[src/rtl/prga.sv]
// prga: RC4 keystream generator that decrypts a length-prefixed ciphertext memory into plaintext.
// Optional printable-ASCII verdict on pt_ok is enabled with `define PRGA_ASCII_CHECK_EN.
module prga (
    input  logic       clk,
    input  logic       rst_n,
    input  logic       en,
    output logic       rdy,
    output logic [7:0] s_addr,
    input  logic [7:0] s_rddata,
    output logic [7:0] s_wrdata,
    output logic       s_wren,
    output logic [7:0] ct_addr,
    input  logic [7:0] ct_rddata,
    output logic [7:0] pt_addr,
    output logic [7:0] pt_wrdata,
    output logic       pt_wren,
    output logic       pt_ok
);

    typedef enum logic [3:0] {
        IDLE,
        RD_LEN,
        GET_LEN,
        WR_LEN,
        RD_SI,
        GET_SI,
        RD_SJ,
        GET_SJ,
        WR_SI,
        WR_SJ,
        PAD_IDX,
        RD_PAD,
        GET_PAD,
        WR_PT,
        DONE
    } state_t;

    state_t     state, state_nx;
    logic [7:0] i, j, k, len;
    logic [7:0] si, sj, pidx, pad, c;
    logic [7:0] pt_byte;

    assign pt_byte = pad ^ c;

    always_ff @(posedge clk) begin
        if (!rst_n) state <= IDLE;
        else        state <= state_nx;
    end

    // Write enables are gated by rst_n so a reset landing on a write state issues nothing.
    always_comb begin
        state_nx  = state;
        rdy       = 1'b0;
        s_addr    = 8'h00;
        s_wrdata  = 8'h00;
        s_wren    = 1'b0;
        ct_addr   = 8'h00;
        pt_addr   = 8'h00;
        pt_wrdata = 8'h00;
        pt_wren   = 1'b0;
        case (state)
            IDLE: begin
                rdy = 1'b1;
                if (en) state_nx = RD_LEN;
            end
            RD_LEN: begin
                ct_addr  = 8'h00;
                state_nx = GET_LEN;
            end
            GET_LEN: state_nx = WR_LEN;
            WR_LEN: begin
                pt_addr   = 8'h00;
                pt_wrdata = len;
                pt_wren   = rst_n;
                state_nx  = (len == 8'h00) ? DONE : RD_SI;
            end
            RD_SI: begin
                s_addr   = i + 8'd1;
                state_nx = GET_SI;
            end
            GET_SI: state_nx = RD_SJ;
            RD_SJ: begin
                s_addr   = j;
                state_nx = GET_SJ;
            end
            GET_SJ: state_nx = WR_SI;
            WR_SI: begin
                s_addr   = j;
                s_wrdata = si;
                s_wren   = rst_n;
                state_nx = WR_SJ;
            end
            WR_SJ: begin
                s_addr   = i;
                s_wrdata = sj;
                s_wren   = rst_n;
                state_nx = PAD_IDX;
            end
            // Registers si+sj so the pad read address comes straight from a flop.
            PAD_IDX: state_nx = RD_PAD;
            RD_PAD: begin
                s_addr   = pidx;
                ct_addr  = k;
                state_nx = GET_PAD;
            end
            GET_PAD: state_nx = WR_PT;
            WR_PT: begin
                pt_addr   = k;
                pt_wrdata = pt_byte;
                pt_wren   = rst_n;
                state_nx  = (k == len) ? DONE : RD_SI;
            end
            DONE: begin
                rdy      = 1'b1;
                state_nx = en ? RD_LEN : IDLE;
            end
            default: state_nx = IDLE;
        endcase
    end

    always_ff @(posedge clk) begin
        if (!rst_n) begin
            i    <= 8'h00;
            j    <= 8'h00;
            k    <= 8'h00;
            len  <= 8'h00;
            si   <= 8'h00;
            sj   <= 8'h00;
            pidx <= 8'h00;
            pad  <= 8'h00;
            c    <= 8'h00;
        end else begin
            case (state)
                IDLE, DONE: begin
                    i <= 8'h00;
                    j <= 8'h00;
                    k <= 8'h00;
                end
                GET_LEN: len <= ct_rddata;
                WR_LEN:  k <= 8'd1;
                RD_SI:   i <= i + 8'd1;
                GET_SI: begin
                    si <= s_rddata;
                    j  <= j + s_rddata;
                end
                GET_SJ:  sj <= s_rddata;
                PAD_IDX: pidx <= si + sj;
                GET_PAD: begin
                    pad <= s_rddata;
                    c   <= ct_rddata;
                end
                WR_PT: if (k != len) k <= k + 8'd1;
                default: ;
            endcase
        end
    end

`ifdef PRGA_ASCII_CHECK_EN
    logic ok_q;
    always_ff @(posedge clk) begin
        if (!rst_n)
            ok_q <= 1'b1;
        else if (rdy && en)
            ok_q <= 1'b0;
        else if (state == WR_LEN)
            ok_q <= 1'b1;
        else if (state == WR_PT && (pt_byte < 8'h20 || pt_byte > 8'h7E))
            ok_q <= 1'b0;
    end
    assign pt_ok = ok_q;
`else
    assign pt_ok = 1'b1;
`endif

endmodule
[config.mk]
export PLATFORM = asap7
export DESIGN_NAME = prga
export DESIGN_NICKNAME = d
export VERILOG_FILES = /design/src/rtl/prga.sv
export SDC_FILE = /design/constraint.sdc
export NUM_CORES = 1
export LEC_CHECK = 0
export BUFFER_PORTS_ARGS = -buffer_cell BUFx2_ASAP7_75t_R
export CORE_ASPECT_RATIO = 1.2
export CORE_MARGIN = 1.2
export CORE_UTILIZATION = 55
export CORNER = TC
export DETAILED_ROUTE_END_ITERATION = 6
export GPL_ROUTABILITY_DRIVEN = 0
export PLACE_DENSITY = 0.79
export SYNTH_ARGS = -nofsm -noshare
export SYNTH_HDL_FRONTEND = slang
export SYNTH_SLANG_ARGS = --single-unit
[constraint.sdc]
# times in ps, capacitances in fF
create_clock -name clk -period 520 [get_ports clk]
set_input_delay 26 -clock clk [delete_from_list [all_inputs] [get_ports clk]]
set_output_delay 26 -clock clk [all_outputs]
set_load 2 [all_outputs]
==> results.tsv, run 1 <==
metric	value	unit
outcome	complete, no violations	
path_buf_inv	3	
cp_max_fo	15	
critPathCaptureType	output pin	
cts.sinks	76	
dp_cells	659	
clockBufferDepth	2	
cts_tree	built	
h-tree-depth	3	
drt-vias-per-instance	7.35	
first_pass_iters	4	
total_power	0.357	mW
remaining_drc_errors	0	
netlist_instances	547	
synth_nets	569	
vdd_drop_max	0.00202	V
dieArea	185	µm²
power_leakage	74.9	nW
slew_headroom	0.325	
async_reset_ff_frac	0	
clk_pin_slew	26	ps
grt_pass1_wl	2210	µm
worst_slew_pin_slew	216	ps
rsz0062_at_grt	no	
wl_per_cell	1.98	µm
netlist_area	69.0	µm²
drv_slew	0	
period_share	0.872	
worstSetupPathType	flip-flop to output pin	
dpl.hpwl	1010	µm
synth_seq_area_share	0.321	
min_path_type	input pin to flip-flop	
finalSetupTns	0	ps
worst_hold_slack	3.42	ps
top_usage_layer	M2	
pre_cts_slack	142	ps
cp_cell_sequence	INVx1, AND3x1, AO21x1, NAND2x1, OA222x2, INVx1, AO21x1, BUFx2	
die_x	12.6	µm
p_per_area	4690	nW/µm²
fin_nets	619	
drv_cap	0	
crit_path_top_delay_cell	DFFHQNx1	
core	121	µm²
clock-root-buffer	BUFx4	
setup_viol_count_final	0	
ant_nets	0	
diodes	0	
insertion_delay	64	ps
synth.most_common_cell	DFFHQNx1	
track_usage	0.0905	
cp.required	494	ps
portBuffers	61	
hold_viol_final	0	
wl	1370	µm
finClkSkew	4.64	ps
finalCriticalPeriod	454	ps
syn_area_per_cell	0.126	µm²
via_count	5072	
use_m2	0.200	
startpoint_type	flip-flop	
grtUsagem3	0.183	
synth_top_area_frac	0.321	
rows	44	
gr-total-overflow	0	
initial_core_util	0.572	
max_freq	2200	MHz
yosys_register_bits	76	
fin_cells	690	
numCtsBuffers	9	
ys_warn_count	1	
ys_types	37	
synthTopCellsByCount	DFFHQNx1, NAND2x1, OA211x2	
initialDrtViolationCount	123	
synth_area_leaders	DFFHQNx1, OA211x2, NAND2x1	
die_h	14.7	µm
arrival	428	ps
num_io_pins	63	
cpLargestDelayFamily	compound AO/OA/AOI/OAI gates	
syn_to_final_growth	10.4	%
grt_pass1_vias	4734	
drive_gt1_frac	0.439	
use_m4	0.0163	
worst_slack	66.4	ps
synth_top_flop_cell	DFFHQNx1	
grt_max_degree	75	
max_stage_delay	102	ps
synth_top_area_cell	DFFHQNx1	
-- path summary, 6_finish.rpt --
check / startpoint / to / slack (ps) / depth (start not counted)
max: state[3]$_SDFFE_PN0P_ / s_addr[7] / 66 / 8
min: s_rddata[4] / sj[4]$_SDFFE_PN0P_ / 3 / 2
max reg2reg: state[3]$_SDFFE_PN0P_ / state[1]$_SDFFE_PN0P_ / 150 / 7
min reg2reg: k[5]$_SDFFE_PN0P_ / k[5]$_SDFFE_PN0P_ / 73 / 1
-- metal layers --
metal  share of wire  vias up  wire length [µm]
M1                 -     1983                 -
M2              0.38     2729               515
M3              0.50      297               686
M4             0.073       63               100
M5             0.048        0                66
M6                 0        0                 0
M7                 0        -                 0
-- power breakdown --
group          internal, mW  leakage (nW)  total [mW]  switching [mW]
Combinational        0.0241          55.9      0.0501          0.0260
Clock                0.0595          2.40       0.124          0.0645
Sequential            0.176          16.7       0.183         0.00628
-- area by class of cell --
class,instances,area (µm²)
Multi-Input combinational cell,380,41.5
Timing Repair Buffer,80,5.89
Tap cell,88,2.57
Tie cell,1,0.0437
Inverter,49,2.17
Clock buffer,12,1.55
Sequential cell,76,22.2
Clock inverter,4,0.350
Fill cell,642,44.4
-- registers in the layout, indices dropped and copies added (netlist names) --
name   count
len        8
sj         8
state      4
j          8
pad        8
si         8
i          8
pidx       8
c          8
k          8
-- timing repair --
item,CTS,global route
hold buffers,13,2
resized for setup,0,0
setup buffers,0,0
hold endpoints to repair,23,3
-- through the flow --
step	util	instance area (µm²)
3_5_place_dp	0.607	73.2
6_report	0.632	76.2
4_1_cts	0.631	76.0
2_1_floorplan	-	69.0
3_3_place_gp	0.607	73.2
5_1_grt	0.632	76.2
-- cell families after synthesis --
logic type	Yosys count	synth area share
fa+ha+maj	13	0.0279
buf+inv	90	0.0775
compound gates	145	0.248
simple gates	187	0.244
xor+xnor	35	0.0813
flops	76	0.321
other cells	1	0.000634
-- layout by cell type (no fill, tap or decap), types with 6 or more instances in the layout --
| cell type | instances |
|---|---|
| AND4x1 | 6 |
| MAJx2 | 10 |
| BUFx4 | 9 |
| OA222x2 | 6 |
| AO21x1 | 18 |
| OAI22x1 | 8 |
| OR3x1 | 14 |
| AND3x1 | 22 |
| OA211x2 | 63 |
| INVx1 | 48 |
| DFFHQNx1 | 76 |
| OA21x2 | 29 |
| OR4x1 | 9 |
| BUFx2 | 77 |
| NAND2x1 | 74 |
| XNOR2x2 | 19 |
| NOR2x1 | 35 |
| XOR2x2 | 16 |
| AND2x2 | 17 |
Note: power is estimated with default switching activity, not from simulation.
==> inputs of run 2 (changes only) <==
--- a/config.mk
+++ b/config.mk
@@ -7,7 +7,7 @@
 export LEC_CHECK = 0
 export BUFFER_PORTS_ARGS = -buffer_cell BUFx2_ASAP7_75t_R
 export CORE_ASPECT_RATIO = 1.2
-export CORE_MARGIN = 1.2
+export CORE_MARGIN = 0.5
 export CORE_UTILIZATION = 55
 export CORNER = TC
 export DETAILED_ROUTE_END_ITERATION = 6
==> results.tsv, run 2 (same netlist as run 1, synthesis figures left out) <==
metric	value	unit	change
grt_pass1_wl	2130	µm	-3.8%
drive_gt1_frac	0.434		-0.00470
rows	45		+2.3%
clk_pin_slew	24	ps	-2 ps
die_h	13.3	µm	-9.5%
numCtsBuffers	9		unchanged
critPathCaptureType	output pin		
arrival	427	ps	about the same
use_m4	0.0242		+0.00794
final_core_util	0.618		-0.0139
worst_hold_slack	4.40	ps	+0.979 ps
top_usage_layer	M2		
use_m2	0.264		+0.0639
cp_cell_sequence	INVx1, AND3x1, AO21x1, NAND2x1, OA222x2, INVx1, AO21x1, BUFx2		
cts_tree	built		
diodes	0		unchanged
setup_viol_count_final	0		unchanged
min_path_type	input pin to flip-flop		
rr_startpoint	state[3]$_SDFFE_PN0P_		
dpl.hpwl	948	µm	-6.4%
remaining_drc_errors	0		unchanged
whs_path_depth	2		unchanged
vdd_drop_max	0.00200	V	-1.2%
die_x	11.2	µm	-11%
clock-root-buffer	BUFx4		
finalSetupTns	0	ps	unchanged
worst_slew_pin_slew	219	ps	+2.94 ps
p_per_area	4840	nW/µm²	+3.2%
reg2regPathDepth	7		unchanged
first_pass_iters	4		unchanged
drv_cap	0		unchanged
ff2ff_setup_slack	151	ps	about the same
startpoint_type	flip-flop		
num_io_pins	63		unchanged
r2r_end	state[1]$_SDFFE_PN0P_		
clockBufferDepth	2		unchanged
portBuffers	61		unchanged
finalCriticalPeriod	453	ps	-0.896 ps
postCtsSetupRepairBufs	0		unchanged
grt_max_degree	74		-1.3%
ant_nets	0		unchanged
min-delay-start	s_rddata[2]		
gr-total-overflow	0		unchanged
fin_nets	616		-0.48%
cts.sinks	76		unchanged
max_freq	2210	MHz	+0.20%
h-tree-depth	3		unchanged
final_cell_mix	DFFHQNx1, NAND2x1, BUFx2, OA211x2, INVx1		
slew_headroom	0.316		-0.00918
wl_per_cell	1.89	µm	-4.7%
max_stage_delay	102	ps	about the same
grtUsagem3	0.216		+0.0322
wl	1300	µm	-5.1%
layout_commonest_cell	DFFHQNx1		
finClkSkew	4.39	ps	-0.253 ps
hold_viol_final	0		unchanged
track_usage	0.110		+0.0191
drv_slew	0		unchanged
hold_end	sj[2]$_SDFFE_PN0P_		
crit_path_top_delay_cell	DFFHQNx1		
cp-startpoint	state[3]$_SDFFE_PN0P_		
cp.required	494	ps	about the same
holdBufCountCts	12		-1
power_leakage	75.1	nW	+0.31%
cp_max_fo	15		unchanged
grt_pass1_vias	4628		-2.2%
cts.repair.resized	0		unchanged
syn_to_final_growth	10.4	%	about the same
core	123	µm²	+2.3%
via_count	4977		-1.9%
drt-vias-per-instance	7.24		-1.4%
outcome	complete, no violations		
worstSetupPathType	flip-flop to output pin		
rsz0062_at_grt	no		
insertion_delay	63	ps	about the same
period_share	0.871		-0.00172
initial_core_util	0.560		-0.0127
dieArea	149	µm²	-20%
initialDrtViolationCount	167		+36%
==> run 2: cell types whose count changed in the layout (fill, tap and decap cells not counted), sizes merged <==
cell,delta
INV,-3
BUF,-2
==> run 2: final cells by class <==
cell class | count | area (µm²)
Clock buffer | 13 | 1.97
Fill cell | 666 | 47.1
Multi-Input combinational cell | 380 | 41.5
Timing Repair Buffer | 77 | 5.67
Clock inverter | 1 | 0.102
Tie cell | 1 | 0.0437
Tap cell | 90 | 2.62
Inverter | 49 | 2.17
Sequential cell | 76 | 22.2
==> run 2: metal layers <==
layer | part of all wire | routed length (µm)
M2 | 0.39 | 502
M3 | 0.51 | 660
M4 | 0.077 | 100
M5 | 0.026 | 34
M6 | 0 | 0
M7 | 0 | 0
==> run 2: worst max path at each step <==
stage | to | slack (ps)
final | s_addr[7] | 67
after global routing | s_addr[7] | 55
after floorplan | pidx[7]$_SDFFE_PN0P_ | 171
after CTS | s_addr[7] | 71
after global placement | s_addr[7] | 149
after detailed placement | s_addr[7] | 143
==> run 2: worst max-delay path: cells and delay by family (launching register included) <==
kind            cells  cell delay (ps)
compound gates      3              103
buf+inv             3               79
flops               1              102
simple gates        2               78
==> run 2: report_power, final <==
group	internal (mW)	switching, mW
Sequential	0.177	0.00623
Combinational	0.0238	0.0258
Clock	0.0755	0.0605
Total	0.276	0.0926
==> run 2: per-stage QoR <==
| step | instance area [µm²] | worst slack (ps) | std cells | power [mW] |
|---|---|---|---|---|
| floorplan | 69.0 | 171 | 547 | 0.231 |
| global placement | 73.3 | 149 | 661 | 0.237 |
| detailed placement | 73.3 | 143 | 661 | 0.238 |
| CTS | 76.2 | 71.1 | 687 | 0.369 |
| global route | 76.2 | 54.8 | 687 | 0.377 |
| finish | 76.2 | 67.3 | 687 | 0.368 |
==> inputs of run 3 (changes only) <==
--- a/config.mk
+++ b/config.mk
@@ -8,11 +8,11 @@
 export BUFFER_PORTS_ARGS = -buffer_cell BUFx2_ASAP7_75t_R
 export CORE_ASPECT_RATIO = 1.2
 export CORE_MARGIN = 0.5
-export CORE_UTILIZATION = 55
+export CORE_UTILIZATION = 45
 export CORNER = TC
 export DETAILED_ROUTE_END_ITERATION = 6
 export GPL_ROUTABILITY_DRIVEN = 0
-export PLACE_DENSITY = 0.79
+export PLACE_DENSITY = 0.68
 export SYNTH_ARGS = -nofsm -noshare
 export SYNTH_HDL_FRONTEND = slang
 export SYNTH_SLANG_ARGS = --single-unit
==> results.tsv, run 3 (same netlist as run 1, synthesis figures left out) <==
metric	value	unit	change
die_x	12.3	µm	+9.6%
path_buf_inv	3		unchanged
pre_cts_slack	145	ps	+2.00 ps
crit_path_top_delay_cell	DFFHQNx1		
core	152	µm²	+23%
worst_slack	67.8	ps	+0.495 ps
ant_nets	0		unchanged
cp-startpoint	state[3]$_SDFFE_PN0P_		
finalCriticalPeriod	452	ps	-0.495 ps
drv_cap	0		unchanged
slew_headroom	0.329		+0.0125
clk_pin_slew	27	ps	+3 ps
max_freq	2210	MHz	+0.11%
rsz0062_at_grt	no		
grt_max_degree	74		unchanged
final_cell_mix	BUFx2, DFFHQNx1, NAND2x1, OA211x2, INVx1		
worst_slew_pin_slew	215	ps	-4.01 ps
route.m3.wl	698	µm	+5.8%
cpLargestDelayFamily	flip-flops		
drt-vias-per-instance	7.21		-0.54%
dr_wl_m4	83	µm	-17%
finalSetupTns	0	ps	unchanged
track_usage	0.0978		-0.0119
worstSetupPathType	flip-flop to output pin		
power_leakage	75.7	nW	+0.77%
postCtsSetupRepairBufs	0		unchanged
dieArea	179	µm²	+20%
hold_viol_final	0		unchanged
clock-root-buffer	BUFx4		
arrival	426	ps	about the same
initial_core_util	0.455		-0.104
cts_tree	built		
first_pass_iters	4		unchanged
wl_per_cell	1.95	µm	+3.1%
p_per_area	4860	nW/µm²	+0.41%
via_count	5080		+2.1%
grt_pass1_wl	2250	µm	+5.6%
holdBufCountCts	15		+3
die_h	14.6	µm	+9.8%
max_stage_delay	102	ps	about the same
rr_startpoint	state[3]$_SDFFE_PN0P_		
wl	1370	µm	+5.8%
portBuffers	61		unchanged
startpoint_type	flip-flop		
fin_nets	622		+0.97%
cp_max_fo	15		unchanged
fillerInstances	781		+17%
wl_m2	545	µm	+8.6%
insertion_delay	65	ps	+2 ps
grt_pass1_vias	4786		+3.4%
syn_to_final_growth	11.7	%	
rows	50		+11%
cp_cell_sequence	INVx1, AND3x1, AO21x1, NAND2x1, OA222x2, INVx1, AO21x1, BUFx2		
min_path_type	input pin to flip-flop		
numCtsBuffers	9		unchanged
layout_commonest_cell	BUFx2		
num_io_pins	63		unchanged
clockBufferDepth	2		unchanged
critPathCaptureType	output pin		
dpl.hpwl	1010	µm	+6.5%
remaining_drc_errors	0		unchanged
cp.required	494	ps	about the same
vdd_drop_max	0.00220	V	+10%
finClkSkew	3.87	ps	-0.513 ps
outcome	complete, no violations		
drive_gt1_frac	0.441		+0.00749
h-tree-depth	3		unchanged
cts.repair.resized	0		unchanged
gr-total-overflow	0		unchanged
setup_viol_count_final	0		unchanged
drv_slew	0		unchanged
period_share	0.870		-0.000953
initialDrtViolationCount	119		-29%
cts.sinks	76		unchanged
diodes	0		unchanged
min-delay-start	ct_rddata[7]		
-- run 3: cell count changes in the layout (fill, tap and decap cells not counted) --
cell and change:
INVx6 +1, BUFx3 +1, INVx5 +2, BUFx2 +5
BUFx10 -1
-- run 3: area by class of cell --
| cell class | count | area (µm²) | share of cell area |
|---|---|---|---|
| clock buffer | 12 | 1.76 | 0.0229 |
| clock inverter | 4 | 0.423 | 0.00549 |
| inverter | 49 | 2.17 | 0.0282 |
| multi-input combinational | 380 | 41.5 | 0.538 |
| sequential | 76 | 22.2 | 0.288 |
| tap | 100 | 2.92 | 0.0378 |
| tie | 1 | 0.0437 | 0.000568 |
| timing repair buffer | 83 | 6.12 | 0.0795 |
-- run 3: final timing paths --
path         cells past startpoint                     to  slack [ps]
max reg2reg                      7  state[1]$_SDFFE_PN0P_         151
max                              8              s_addr[7]          68
min                              3      c[7]$_SDFFE_PN0P_           7
min reg2reg                      1      k[5]$_SDFFE_PN0P_          75
-- run 3: power breakdown --
group | total [mW] | internal, mW | leakage, nW | switching (mW)
logic | 0.0520 | 0.0245 | 56.1 | 0.0274
clock network | 0.140 | 0.0713 | 2.94 | 0.0691
registers | 0.182 | 0.176 | 16.7 | 0.00534
-- run 3: worst register-to-register path, stage delays in order (launching register included) --
cell and delay [ps]:
DFFHQNx1 97, INVx1 54, AND3x1 63, NAND2x1 40, OA211x2 53, NAND2x1 15
AO21x1 19, AND2x2 19
-- run 3: stage by stage --
step	std cells	cell area, µm²	utilization	hold slack (ps)	total power [mW]
3_3_place_gp	672	73.6	0.486	63.2	0.238
4_1_cts	703	76.9	0.507	0.468	0.375
6_report	705	77.1	0.508	7.31	0.374
2_1_floorplan	547	69.0	-	36.8	0.231
3_5_place_dp	672	73.6	0.486	63.3	0.239
5_1_grt	705	77.1	0.508	1.24	0.383
-- run 3: layer usage --
layer / vias to the layer above / part of all wire / track usage
M6: 0 / 0 / 0
M7: - / 0 / 0
M5: 0 / 0.034 / 0.0363
M2: 2792 / 0.40 / 0.225
M3: 238 / 0.51 / 0.198
M1: 1989 / - / -
M4: 61 / 0.060 / 0.0158
